### src/rtl/apple_spawner.sv
// Picks a free playfield cell for a new apple: random LFSR probes against the snake
// occupancy map, then a linear scan of all 64 cells if every probe hit the snake.
module apple_spawner #(
  parameter int unsigned MAX_TRIES = 32,
  parameter logic [7:0]  LFSR_SEED = 8'hB4,
  parameter logic [2:0]  INIT_ROW  = 3'd3,
  parameter logic [2:0]  INIT_COL  = 3'd6
) (
  input  logic        clk,
  input  logic        reset,
  input  logic        spawn_req,
  input  logic [63:0] occupancy,
  input  logic        seed_load,
  input  logic [7:0]  seed,
  output logic [2:0]  apple_row,
  output logic [2:0]  apple_col,
  output logic        busy,
  output logic        done,
  output logic        fail
);

  typedef enum logic [1:0] {StIdle, StProbe, StScan} state_e;

  localparam logic [7:0] LastTry = 8'(MAX_TRIES - 1);

  state_e      state_q, state_d;
  logic [7:0]  lfsr_q, lfsr_d;
  logic [7:0]  tries_q, tries_d;
  logic [5:0]  scan_idx_q, scan_idx_d;
  logic [2:0]  row_q, row_d;
  logic [2:0]  col_q, col_d;
  logic        done_q, done_d;
  logic        fail_q, fail_d;
  logic        fb;
  logic [7:0]  lfsr_step;

  always_comb begin
    fb        = lfsr_q[7] ^ lfsr_q[5] ^ lfsr_q[4] ^ lfsr_q[3];
    lfsr_step = {lfsr_q[6:0], fb};
  end

  always_comb begin
    state_d    = state_q;
    lfsr_d     = lfsr_step;
    tries_d    = tries_q;
    scan_idx_d = scan_idx_q;
    row_d      = row_q;
    col_d      = col_q;
    done_d     = 1'b0;
    fail_d     = 1'b0;

    unique case (state_q)
      StIdle: begin
        // A seed load freezes the LFSR for this edge and swallows any request.
        if (seed_load) begin
          lfsr_d = (seed == 8'h00) ? LFSR_SEED : seed;
        end else if (spawn_req) begin
          tries_d = 8'd0;
          state_d = StProbe;
        end
      end
      StProbe: begin
        if (!occupancy[lfsr_q[5:0]]) begin
          row_d   = lfsr_q[5:3];
          col_d   = lfsr_q[2:0];
          done_d  = 1'b1;
          state_d = StIdle;
        end else if (tries_q == LastTry) begin
          scan_idx_d = 6'd0;
          state_d    = StScan;
        end else begin
          tries_d = tries_q + 8'd1;
        end
      end
      StScan: begin
        if (!occupancy[scan_idx_q]) begin
          row_d   = scan_idx_q[5:3];
          col_d   = scan_idx_q[2:0];
          done_d  = 1'b1;
          state_d = StIdle;
        end else if (scan_idx_q == 6'd63) begin
          fail_d  = 1'b1;
          state_d = StIdle;
        end else begin
          scan_idx_d = scan_idx_q + 6'd1;
        end
      end
      default: state_d = StIdle;
    endcase
  end

  always_ff @(posedge clk or posedge reset) begin
    if (reset) begin
      state_q    <= StIdle;
      lfsr_q     <= LFSR_SEED;
      tries_q    <= 8'd0;
      scan_idx_q <= 6'd0;
      row_q      <= INIT_ROW;
      col_q      <= INIT_COL;
      done_q     <= 1'b0;
      fail_q     <= 1'b0;
    end else begin
      state_q    <= state_d;
      lfsr_q     <= lfsr_d;
      tries_q    <= tries_d;
      scan_idx_q <= scan_idx_d;
      row_q      <= row_d;
      col_q      <= col_d;
      done_q     <= done_d;
      fail_q     <= fail_d;
    end
  end

  assign apple_row = row_q;
  assign apple_col = col_q;
  assign busy      = (state_q != StIdle);
  assign done      = done_q;
  assign fail      = fail_q;

endmodule

### config.mk
export PLATFORM = asap7
export DESIGN_NAME = apple_spawner
export DESIGN_NICKNAME = d
export VERILOG_FILES = /design/src/rtl/apple_spawner.sv
export SDC_FILE = /design/constraint.sdc
export NUM_CORES = 1
export LEC_CHECK = 0
export BUFFER_PORTS_ARGS = -buffer_cell BUFx3_ASAP7_75t_R
export CORE_AREA = 1 1 14.7 9.5
export CORNER = TC
export DETAILED_ROUTE_END_ITERATION = 8
export DIE_AREA = 0 0 15.7 10.5
export PLACE_DENSITY = 0.68
export RECOVER_POWER = 25
export SYNTH_ARGS = -nofsm -noshare
export SYNTH_HDL_FRONTEND = slang
export SYNTH_SLANG_ARGS = --single-unit
### constraint.sdc
# times in ps, capacitances in fF
create_clock -name clk -period 470 [get_ports clk]
set_clock_uncertainty 15 [all_clocks]
set_input_delay 70.5 -clock clk [delete_from_list [all_inputs] [get_ports clk]]
set_output_delay 70.5 -clock clk [all_outputs]
set_load 1 [all_outputs]
# --- Yosys cells after proc, flatten, opt, wreduce, memory -nomap -nowiden ---
# Index checks and enable logic that the tools add are counted.
word_totals:
  n_memories: 0
  latchBits: 0
  ram_bits: 0
  mem_bits_ro: 0
  regBits: 32
  elab_cells: 75
op_classes:
  n_bitwise: 3
  reduce_logical: 9
  div: 0
  order_cmp: 2
  n_eq_ne: 15
  mul: 0
  n_shift: 0
  muxes: 36
  add_sub_neg: 2
ops:
  columns: ["op", "count"]
  rows:
  - ["$mux W8", 7]
  - ["$mux W6", 4]
  - ["$ne A2 B2 Y1 const B", 9]
  - ["$pmux W8 S2", 1]
  - ["$lt A6 B7 Y1 const B", 2]
  - ["$bmux W1 S6", 2]
  - ["$mux W2", 6]
  - ["$mux W3", 4]
  - ["$pmux W3 S2", 2]
  - ["$pmux W6 S2", 1]
  - ["$reduce_and A5 Y1", 2]
  - ["$add A8 B1 Y8 const B", 1]
  - ["$eq A8 B5 Y1 const B", 1]
  - ["$logic_not A8 Y1", 1]
  - ["$mux W1", 7]
  - ["$add A6 B1 Y6 const B", 1]
  - ["$eq A6 B6 Y1 const B", 1]
  - ["$ne A3 B3 Y1 const B", 2]
  - ["$pmux W2 S3", 1]
  - ["$reduce_bool A2 Y1", 3]
  - ["$reduce_and A4 Y1", 1]
  - ["$reduce_and A3 Y1", 1]
  - ["$xor A1 B1 Y1", 3]
  - ["$eq A2 B1 Y1 const B", 1]
  - ["3 further kinds", 3]

# --- Longest topological paths before layout ---
# Gate-level depths: netlist of the first run.
logic_depth:
  word_depth: 5
  mapped_depth: 11
  ltp_nobuf: 8

# --- Worst setup path before layout of the first run ---
# No wires, ideal clock.
synth_path:
  path_type: "register to register"
  start: "register lfsr_q[0]"
  end: "register col_q[0] (netlist: apple_col[0])"
  t_arrival_ps: 353.6
  slack_ps: 73.6
  path_stages_with_launch: 11
  n_path_buf: 2
  setup_time_ps: 27.8
  cell_sequence: "DFFASRHQNx1 > INVx2 > BUFx3 > NAND2x1 > AO33x2 > OA211x2 > OR3x1 > OA221x2 > BUFx4f > OR3x1 > OAI21x1"
synth_between:
  elab_chain_len: 4
  word_cells_on_any_way: 6
synth_rtl:
  columns: ["item", "line_no", "source"]
  rows:
  - ["start, declared", "27", "logic [7:0] lfsr_q, lfsr_d;"]
  - ["start signal, assigned", "104", "lfsr_q <= lfsr_d;"]
  - ["$bmux W1 S6", "63", "if (!occupancy[lfsr_q[5:0]]) begin"]
  - ["$mux W1 (not written as such)", "63", null]
  - ["$ne A2 B2 Y1 (no source line)", null, null]
  - ["$reduce_and A3 Y1 (no source line)", null, null]
  - ["end signal, assigned", "108", "col_q <= col_d;"]
  - ["end, declared", "31", "logic [2:0] col_q, col_d;"]
# Parallel ways exist; a longest one is shown, timed or not. The select of a mux whose other input is x is not followed.
# A chain may end at the register's enable or synchronous reset.

# --- Worst setup path after layout of the first run ---
layout_path:
  start: "register lfsr_q[0]"
  end: "register tries_q[2]"
layout_between:
  elab_chain_len: 4
layout_rtl:
  columns: ["item", "line_no", "source"]
  rows:
  - ["$bmux W1 S6", "63", null]
  - ["$mux W1 (not written as such)", "63", null]
  - ["$ne A2 B2 Y1 (no source line)", null, null]
  - ["$reduce_and A5 Y1 (no source line)", null, null]
  - ["end signal, assigned", "105", "tries_q <= tries_d;"]
  - ["end, declared", "28", "logic [7:0] tries_q, tries_d;"]
# Every way passes these cells. The select of a mux whose other input is x is not followed.

==> results.md, run 1 <==
- H-tree lvl count: 2
- CP Max Fanout: 14
- Vias: 4,541
- Reg2reg path depth: 9
- Clock-pin slew on the worst setup and hold paths: 21 ps
- Critical path buffer and inverter count: 1
- GR Util M2: 26.37%
- RSZ-0062 raised after global routing: false
- CTS tree: built
- Worst-Margin Slew: 216.5 ps
- Die area: 164.9 um2
- Worst Hold Path Cells: 3
- Die height: 10.50 um
- CP Capture Type: flip-flop
- Starting Density: 43.47%
- Num CTS Buffers: 5
- Vias in the first global route: 4,229
- DR WL/cell: 2.209 um
- Syn avg cell area: 0.1117 um2
- Status: finished clean
- Power Total: 690.7 uW
- Pins Over Slew Limit: 0
- DRT iter0 DRCs: 150
- Drt pass-1 iters: 4
- Max-Slew Margin vs Limit: 32.35%
- Data required, critical path: 492 ps
- Largest net degree at the start of global routing: 67
- Total gr overflow: 0
- Ant. Diodes: 0
- Sequential element share of the synthesized area: 24.41%
- Reg2reg setup slack: 35 ps
- Worst Setup Slack, final: 35.27 ps
- Post-CTS Resized: 0
- Share of cells above drive strength 1: 34.79%
- Hpwl dp: 1080 um
- Fmax: 2300 MHz
- Max cap viols: 0
- Startpoint class of the critical path: flip-flop
- Seq cells post-synth: 32
- Gr usage total: 9.978%
- Post-CTS setup buffers: 0
- Pwr Density: 11,560 nW/um2
- Largest buffer count on any clock path: 2
- Final setup vio count: 0
- Final nets: 625
- Worst hold path class: input port to flip-flop
- Finished Layout Cells: 611
- Drt via density: 7.432
- # port buffers: 84
- Drt drc: 0
- Tcrit/Tclk final: 92.50%
- Place WS: 33.34 ps
- Placer Congestion: 0.6112
- Synth cell types: 39
- Crit path kind: flip-flop to flip-flop
- Hold_sp: seed[4]
- Crit-path slowest cell: DFFASRHQNx1
- Commonest non-fill, non-tap cell in the layout: BUFx3
- Clk Latency, worst-skew pair: 55 ps
- Ys async rst share: 100.0%
- WP data arrival: 457 ps
- Core area: 114.4 um2
- Clk root buf: BUFx4
- Final min period: 434.7 ps
- ANT nets after route: 0
- Mapped Cells: 445
- First-pass GRT wire length: 2087 um
- Ys flop type: DFFASRHQNx1
- Final hold vios: 0
- Clk sink count: 32
- Cts hold-fix bufs: 0
- GRT Max-Usage Layer: M2
- Mapped Area: 49.70 um2
- CP Cell Sequence: BUFx3, NOR2x1, AO21x1, AO32x1, OA211x2, OR3x1, OR3x1, NAND2x2, AO32x1
- Routed wire length: 1350 um
- Static Leak: 0.04444 uW
- YS warnings: 1
- Placement row count: 31
- Top Family by Delay on Critical Path: simple AND/OR/NAND/NOR gates
- Peak supply drop: 2857 uV
- M3 GRT Util: 16.33%
- Width of the die: 15.70 um
- Routing usage on M4: 4.411%
- WHS Endpoint: lfsr_q[4]$_DFF_PP1_
- FF-to-FF Start: lfsr_q[0]$_DFF_PP0_
- Util after Layout: 52.25%
- Total Neg Setup Slack: 0 ps
- Area Overhead vs Synth: 20.21%
- Most frequent cells in the layout: BUFx3 (94), INVx1 (73), NAND2x1 (67), OA211x2 (43), AO21x1 (39)
- Slowest stage delay, CP: 85 ps
- Worst r2r dst: tries_q[2]$_DFFE_PP0P_
- Post-Place Cells: 604
- Ports: 85
-- area by class of cell --
| class | instances | area [um2] |
|---|---|---|
| well taps | 62 | 1.808 |
| flip-flops and latches | 32 | 12.13 |
| tie cells | 32 | 1.400 |
| repair buffers | 97 | 8.588 |
| clock inverters | 1 | 0.08748 |
| multi-input cells | 307 | 31.77 |
| clock buffers | 6 | 0.7144 |
| fillers | 635 | 54.60 |
| inverters | 74 | 3.251 |
-- worst max path at each step --
| stage | from | endpoint | slack (ps) | cells past startpoint |
|---|---|---|---|---|
| finish | lfsr_q[0]$_DFF_PP0_ | tries_q[2]$_DFFE_PP0P_ | 35 | 9 |
| global route | scan_idx_q[0]$_DFFE_PP0P_ | apple_col[0]$_DFFE_PP0P_ | 16 | 10 |
| CTS | scan_idx_q[0]$_DFFE_PP0P_ | apple_col[0]$_DFFE_PP0P_ | 37 | 10 |
| detailed placement | scan_idx_q[0]$_DFFE_PP0P_ | apple_col[0]$_DFFE_PP0P_ | 33 | 10 |
| global placement | lfsr_q[0]$_DFF_PP0_ | tries_q[1]$_DFFE_PP0P_ | 45 | 9 |
| floorplan | lfsr_q[0]$_DFF_PP0_ | apple_col[0]$_DFFE_PP0P_ | 74 | 10 |
-- power by group --
group	switching (uW)	internal [uW]
Clock	28.0	29.1
Sequential	33.0	107
Combinational	263	231
-- worst reg2reg max path, stage by stage, from the launching register on --
cell and delay [ps]:
DFFASRHQNx1 85, BUFx3 48, NOR2x1 23, AO21x1 23
AO32x1 30, OA211x2 31, OR3x1 35, OR3x1 59
NAND2x2 37, AO32x1 31
-- state kept, by name (all words and copies together), names as in the netlist --
register and flops:
apple_row 3, done 1, tries_q 8, fail 1, apple_col 3, scan_idx_q 6, state_q 2, lfsr_q 8
-- through the flow --
step,hold slack (ps),cell area (um2)
2_1_floorplan,36.37,51.06
3_3_place_gp,37.00,58.96
3_5_place_dp,37.75,58.96
4_1_cts,17.11,59.76
5_1_grt,16.28,59.75
6_report,17.75,59.75
-- metal layers --
layer / wire (um) / up-vias
M6: 0 / 0
M4: 215 / 59
M7: 0 / -
M5: 43 / 0
M2: 546 / 2375
M3: 545 / 391
M1: - / 1716
-- cells by family after synthesis --
kind of cell | share of synthesized area [%]
AND/OR/NAND/NOR | 28.34
AO/OA/AOI/OAI | 34.61
buffers and inverters | 11.59
flip-flops | 24.41
XOR/XNOR | 0.9680
other | 0.08800
-- synth_stat cells, drive strengths merged (5+ instances only) --
| library cell | instances | area (um2) |
|---|---|---|
| AOI22 | 6 | 0.8748 |
| OA211 | 43 | 5.016 |
| OAI21 | 15 | 1.750 |
| AO221 | 6 | 0.8748 |
| AND3 | 11 | 0.9623 |
| AND2 | 13 | 1.137 |
| OA21 | 8 | 0.8165 |
| BUF | 31 | 2.508 |
| OR2 | 9 | 0.7873 |
| AO32 | 10 | 1.166 |
| NAND2 | 68 | 6.007 |
| AOI211 | 7 | 1.225 |
| OR3 | 19 | 1.662 |
| AO33 | 5 | 0.7290 |
| AO21 | 39 | 3.412 |
| DFFASRHQN | 32 | 12.13 |
| INV | 74 | 3.251 |
| NOR2 | 24 | 2.158 |
Power figures use the tool's default switching activity.
==> run 2: changes to the inputs <==
Settings changed: ABC_AREA set to 1, CORE_AREA 1 1 14.7 9.5 to 1 1 17.1 10.9, CTS_BUF_LIST set to BUFx16f_ASAP7_75t_R, DIE_AREA 0 0 15.7 10.5 to 0 0 18.1 11.9, PLACE_DENSITY 0.68 to 0.67.
==> run 2 against run 1 <==
Net effect: die area rose by 31%; count of clock-buffer cells in the layout down 1; via count is 23% higher; register-to-register slack lost 17 ps; sequential power shrank 14%; setup slack got worse by 17 ps; clock power is 98% higher; final area rose by 33%; critical path type unchanged.
==> results.md, run 2 <==
- Status: finished clean
- H-tree lvl count: 2 (unchanged)
- Die area: 215.4 um2 (+31%)
- Cts hold-fix bufs: 0 (unchanged)
- Placed inst area: 77.52 um2 (+31%)
- Fmax: 2211 MHz (-3.9%)
- Drt via density: 6.982 (-6.0%)
- DRT iter0 DRCs: 115 (-23%)
- Mapped Cells: 622 (+40%)
- Largest net degree at the start of global routing: 72 (+7.5%)
- Reg power frac: 15.1% (-5.2 points)
- Data required, critical path: 476 ps (-16 ps)
- Startpoint class of the critical path: flip-flop
- CP Cell Sequence: BUFx24, AND2x2, OAI21x1, INVx1, OAI21x1, AOI21x1, OAI21x1, AOI21x1, OAI21x1, BUFx3, NAND3x1, NAND2x1
- Switching Power: 416.9 uW (+29%)
- Post-CTS setup buffers: 0 (unchanged)
- Internal power: 378.7 uW (+3.2%)
- Yosys top cell by area: OAI21x1
- CTS tree: built
- Clk Latency, worst-skew pair: 41 ps (-15 ps)
- WHS Endpoint: lfsr_q[6]$_DFF_PP0_
- Slowest stage delay, CP: 66 ps (-19 ps)
- Max cap viols: 0 (unchanged)
- Largest registers: lfsr_q x8, tries_q x8, scan_idx_q x6
- Clk root buf: BUFx16f
- Clock-pin slew on the worst setup and hold paths: 10 ps (-12 ps)
- Ys flop type: DFFASRHQNx1
- Hpwl dp: 1377 um (+27%)
- Total Neg Setup Slack: 0 ps (unchanged)
- Ports: 85 (unchanged)
- Area Overhead vs Synth: 14.82%
- FF-to-FF Start: lfsr_q[0]$_DFF_PP0_
- First-pass GRT wire length: 2715 um (+30%)
- M3 WL: 702 um (+29%)
- Syn avg cell area: 0.1110 um2 (-0.59%)
- Pwr Density: 10,030 nW/um2 (-13%)
- Gr usage total: 10.02% (+0.043 points)
- Worst r2r dst: scan_idx_q[3]$_DFFE_PP0P_
- Largest buffer count on any clock path: 2 (unchanged)
- Tcrit/Tclk final: 96.21% (+3.7 points)
- Top Family by Delay on Critical Path: compound AO/OA/AOI/OAI gates
- Synth cell types: 32 (-18%)
- # port buffers: 84 (unchanged)
- Hold_sp: seed[6]
- Die height: 11.90 um (+13%)
- Starting Density: 44.30% (+0.84 points)
- Wire length on M4: 236 um (+9.8%)
- Vias: 5,579 (+23%)
- WP data arrival: 458 ps (about the same)
- CP Max Fanout: 71 (+57)
- Routed wire length: 1705 um (+26%)
- Commonest non-fill, non-tap cell in the layout: OAI21x1
- Max-Slew Margin vs Limit: 33.60% (+1.3 points)
- ANT nets after route: 0 (unchanged)
- Reg2reg path depth: 12 (+3)
- Top-count cell post-synth: OAI21x1
- Final min period: 452.2 ps (+17.48 ps)
- Final hold vios: 0 (unchanged)
- Seq cells post-synth: 32 (unchanged)
- Crit path kind: flip-flop to flip-flop
- Clk sink count: 32 (unchanged)
- Crit-path slowest cell: DFFASRHQNx1
- Design area: 79.30 um2 (+33%)
- Ant. Diodes: 0 (unchanged)
- Vias in the first global route: 5,260 (+24%)
- Comb power frac: 70.8% (-0.6 points)
- Worst Hold Path Cells: 2 (-1)
- Final nets: 802 (+28%)
- DRT M2 WL: 725 um (+33%)
- Placer Congestion: 0.6367 (+4.2%)
- Sequential element share of the synthesized area: 17.56% (-6.8 points)
- Top cell type's share of synthesized area: 18.58% (-5.8 points)
- Drt drc: 0 (unchanged)
- Ys async rst share: 100.0% (unchanged)
- Commonest cells post-synth: OAI21x1 (110), INVx1 (105), NAND2x1 (83), AOI21x1 (81), NOR2x1 (63)
- YS warnings: 1 (unchanged)
- Pins Over Slew Limit: 0 (unchanged)
- CP Capture Type: flip-flop
- Worst-Margin Slew: 212.5 ps (-4.000 ps)
- Drt pass-1 iters: 4 (unchanged)
- Critical path buffer and inverter count: 3 (+2)
- Num CTS Buffers: 5 (unchanged)
- Total gr overflow: 0 (unchanged)
- Crit-path most repeated cell: OAI21x1
- Synth area leaders: OAI21x1 (19%), DFFASRHQNx1 (18%), AOI21x1 (14%)
- Switching Share: 52.40% (+5.6 points)
- Width of the die: 18.10 um (+15%)
- Static Leak: 0.06339 uW (+43%)
- Mapped Area: 69.07 um2 (+39%)
- Core area: 155.9 um2 (+36%)
- RSZ-0062 raised after global routing: false
- Post-CTS Resized: 0 (unchanged)
- Placement row count: 36 (+16%)
- Share of cells above drive strength 1: 23.25% (-12 points)
- DR WL/cell: 2.134 um (-3.4%)
- Power share of the clock group: 14.2% (+5.9 points)
- Final setup vio count: 0 (unchanged)
- Peak supply drop: 8842 uV (+210%)
- Reg2reg setup slack: 18 ps (-17 ps)
- Most frequent cells in the layout: OAI21x1 (110), INVx1 (105), BUFx3 (96), NAND2x1 (83), AOI21x1 (81)
- Worst hold path class: input port to flip-flop
run 2: cell types whose count changed in the layout (fill, tap and decap cells not counted), moves of 16 or more:
cell / delta
OA211x2: -43
AO21x1: -22
NAND2x1: +16
AOI21x1: +78
INVx1: +32
NOR2x1: +40
OR3x1: -17
OAI21x1: +95
run 2: final cells by class:
type	count	area (um2)
inverter	112	5.103
fill	848	76.59
multi-input combinational	441	47.28
tap	72	2.100
timing repair buffer	102	9.492
clock inverter	3	0.1895
tie	32	1.400
sequential	32	12.13
clock buffer	5	1.604
run 2: metal layers:
layer	share of wire, %	GRT usage, %
M2	43	26.70
M3	41	17.31
M4	14	3.308
M5	2.3	1.747
M6	0	0
M7	0	0
run 2: cell families after synthesis:
family	after synthesis	synth area share [%]
other	1	0.06333
AO/OA/AOI/OAI	233	38.95
flip-flops	32	17.56
AND/OR/NAND/NOR	199	27.42
buffers and inverters	148	13.91
XOR/XNOR	9	2.090
run 2: worst register-to-register path: cells and delay by family (launching register included):
| kind | cells | stage delay [ps] |
|---|---|---|
| and+or+nand+nor | 3 | 126 |
| DFF | 1 | 66 |
| buffers and inverters | 3 | 91 |
| AOI/OAI and AO/OA | 6 | 136 |
run 2: how the worst max path moves through the flow:
stage	slack (ps)	from	endpoint	depth (start not counted)
2_1_floorplan	109	lfsr_q[1]$_DFF_PP0_	apple_col[0]$_DFFE_PP0P_	12
3_3_place_gp	56	lfsr_q[1]$_DFF_PP0_	tries_q[4]$_DFFE_PP0P_	12
3_5_place_dp	48	lfsr_q[1]$_DFF_PP0_	tries_q[4]$_DFFE_PP0P_	12
4_1_cts	50	lfsr_q[1]$_DFF_PP0_	tries_q[5]$_DFFE_PP0P_	12
5_1_grt	0.2	lfsr_q[0]$_DFF_PP0_	scan_idx_q[4]$_DFFE_PP0P_	12
6_report	18	lfsr_q[0]$_DFF_PP0_	scan_idx_q[3]$_DFFE_PP0P_	12
run 2: power groups by stage:
stage	Sequential, uW	Combinational (uW)	Clock (uW)
CTS	120	560	114
global placement	121	555	0
floorplan	106	524	0
finish	120	563	113
global route	122	592	117
detailed placement	121	559	0
run 2: stage by stage:
step	cells	setup slack (ps)	hold WS (ps)	utilization, %	power [uW]
floorplan	653	109.0	39.88	-	630.3
global placement	791	56.29	41.16	49.73	675.8
detailed placement	791	48.07	42.06	49.73	679.8
CTS	799	49.94	36.52	50.88	794.4
global route	799	0.1565	36.27	50.87	831.1
finish	799	17.79	38.00	50.87	795.7
==> run 3: changes to the inputs <==
Settings changed: ABC_AREA 1 to 0, CORE_AREA 1 1 17.1 10.9 to 1 1 14.7 9.5, DIE_AREA 0 0 18.1 11.9 to 0 0 15.7 10.5, PLACE_DENSITY 0.67 to 0.68, SKIP_LAST_GASP set to 1.
==> run 3 against run 2 <==
Net effect: utilization grew 2.2 points; hold slack got worse by 2.3 ps; first-iteration DRC count grew 53%; maximum frequency rose by 3.8%; critical path depth decreased by 3; die area is 23% lower; global-route usage rose by 0.077 points; combinational power down 12%; cell count decreased by 24%; largest power group unchanged.
==> results.md, run 3 (synthesized netlist as in run 1, its figures left out) <==
- Static Leak: 0.04614 uW (-27%)
- Most frequent cells in the layout: BUFx3 (94), INVx1 (73), NAND2x1 (67), OA211x2 (43), AO21x1 (39)
- Starting Density: 43.47% (-0.84 points)
- Internal power: 413.7 uW (+9.2%)
- Clk root buf: BUFx16f
- CP Capture Type: flip-flop
- H-tree lvl count: 2 (unchanged)
- Post-CTS Resized: 0 (unchanged)
- DRT M2 WL: 557 um (-23%)
- Drt pass-1 iters: 4 (unchanged)
- Worst-Margin Slew: 215.2 ps (+2.779 ps)
- Num CTS Buffers: 5 (unchanged)
- Clk Latency, worst-skew pair: 41 ps (about the same)
- Width of the die: 15.70 um (-13%)
- Status: finished clean
- Largest buffer count on any clock path: 2 (unchanged)
- Cts hold-fix bufs: 0 (unchanged)
- # port buffers: 84 (unchanged)
- Max-Slew Margin vs Limit: 32.74% (-0.87 points)
- Reg2reg setup slack: 34 ps (+16 ps)
- Startpoint class of the critical path: flip-flop
- Switching Power: 332.6 uW (-20%)
- Comb power frac: 66.2% (-4.6 points)
- Design area: 60.70 um2 (-23%)
- Final min period: 435.7 ps (-16.46 ps)
- Peak supply drop: 2874 uV (-67%)
- Die area: 164.9 um2 (-23%)
- Fmax: 2295 MHz (+3.8%)
- Die height: 10.50 um (-12%)
- Data required, critical path: 489 ps (+12 ps)
- Post-CTS setup buffers: 0 (unchanged)
- Drt via density: 7.516 (+7.6%)
- Area Overhead vs Synth: 22.12%
- Ant. Diodes: 0 (unchanged)
- Power share of the clock group: 14.8% (+0.6 points)
- Drt drc: 0 (unchanged)
- FF-to-FF Start: scan_idx_q[0]$_DFFE_PP0P_
- Tcrit/Tclk final: 92.71% (-3.5 points)
- Worst r2r dst: scan_idx_q[0]$_DFFE_PP0P_
- Placement row count: 31 (-14%)
- Vias in the first global route: 4,242 (-19%)
- Final nets: 625 (-22%)
- Worst hold path class: input port to flip-flop
- Reg2reg path depth: 9 (-3)
- Pwr Density: 12,300 nW/um2 (+23%)
- Power Total: 746.4 uW (-6.2%)
- CP Max Fanout: 66 (-7.0%)
- DR WL/cell: 2.232 um (+4.6%)
- Final setup vio count: 0 (unchanged)
- Clock-pin slew on the worst setup and hold paths: 10 ps (about the same)
- Clk sink count: 32 (unchanged)
- Reg power frac: 19.0% (+3.9 points)
- Routed wire length: 1364 um (-20%)
- Switching Share: 44.57% (-7.8 points)
- Util after Layout: 53.08% (+2.2 points)
- Final hold vios: 0 (unchanged)
- Placer Congestion: 0.6112 (-4.0%)
- DRT iter0 DRCs: 176 (+53%)
- ANT nets after route: 0 (unchanged)
- Placed inst area: 58.96 um2 (-24%)
- Gr usage total: 10.10% (+0.077 points)
- Wire length on M4: 209 um (-11%)
- Worst Setup SP: scan_idx_q[0]$_DFFE_PP0P_
- WP data arrival: 454 ps (-4 ps)
- Max cap viols: 0 (unchanged)
- RSZ-0062 raised after global routing: false
- Largest registers: lfsr_q x8, tries_q x8, scan_idx_q x6
- Hpwl dp: 1080 um (-22%)
- Crit path kind: flip-flop to flip-flop
- Largest net degree at the start of global routing: 67 (-6.9%)
- Core area: 114.4 um2 (-27%)
- Total Neg Setup Slack: 0 ps (unchanged)
- CTS tree: built
- Share of cells above drive strength 1: 34.79% (+12 points)
- Commonest non-fill, non-tap cell in the layout: BUFx3
- Pins Over Slew Limit: 0 (unchanged)
- Crit path capture: scan_idx_q[0]$_DFFE_PP0P_
- M3 WL: 552 um (-21%)
- Total gr overflow: 0 (unchanged)
- Ports: 85 (unchanged)
- Hold_sp: seed[4]
- First-pass GRT wire length: 2099 um (-23%)
- Vias: 4,592 (-18%)
[run 3: power by group through the flow]
stage,logic (uW),registers [uW],clock network [uW]
6_report,494,142,111
5_1_grt,514,144,115
4_1_cts,490,142,111
3_5_place_dp,488,142,0
3_3_place_gp,483,143,0
2_1_floorplan,426,128,0
[run 3: layout make-up]
type	instances	area, um2
well taps	62	1.808
inverters	74	3.251
repair buffers	97	8.588
clock buffers	5	1.604
clock inverters	2	0.1458
tie cells	32	1.400
multi-input cells	307	31.77
flip-flops and latches	32	12.13
fillers	634	53.65
[run 3: critical path: stages, from the launching register on]
cell	delay (ps)
DFFASRHQNx1	57
BUFx6f	42
NAND2x1	16
OA211x2	39
OAI21x1	20
AO221x1	31
AND4x1	69
NOR2x2	41
OR3x1	39
AO22x2	27
[run 3: worst min path at each step]
stage	to	slack, ps	depth (start not counted)
2_1_floorplan	lfsr_q[7]$_DFF_PP1_	36	1
3_3_place_gp	lfsr_q[7]$_DFF_PP1_	37	1
3_5_place_dp	lfsr_q[7]$_DFF_PP1_	38	1
4_1_cts	lfsr_q[4]$_DFF_PP1_	35	3
5_1_grt	lfsr_q[4]$_DFF_PP1_	36	3
6_report	lfsr_q[4]$_DFF_PP1_	36	3
[run 3: per-stage QoR]
stage               hold slack, ps  std cells  setup WS [ps]
global route                 35.69        611          16.48
floorplan                    36.37        476          73.56
finish                       35.71        611          34.25
detailed placement           37.75        604          33.34
global placement             37.00        604          45.41
CTS                          35.29        611          37.67
[run 3: metal layers]
layer	vias to the layer above	track usage [%]	share of wire, %
M1	1716	-	-
M2	2400	26.29	41
M3	413	16.64	40
M4	63	4.483	15
M5	0	2.265	3.2
M6	0	0	0
M7	-	0	0
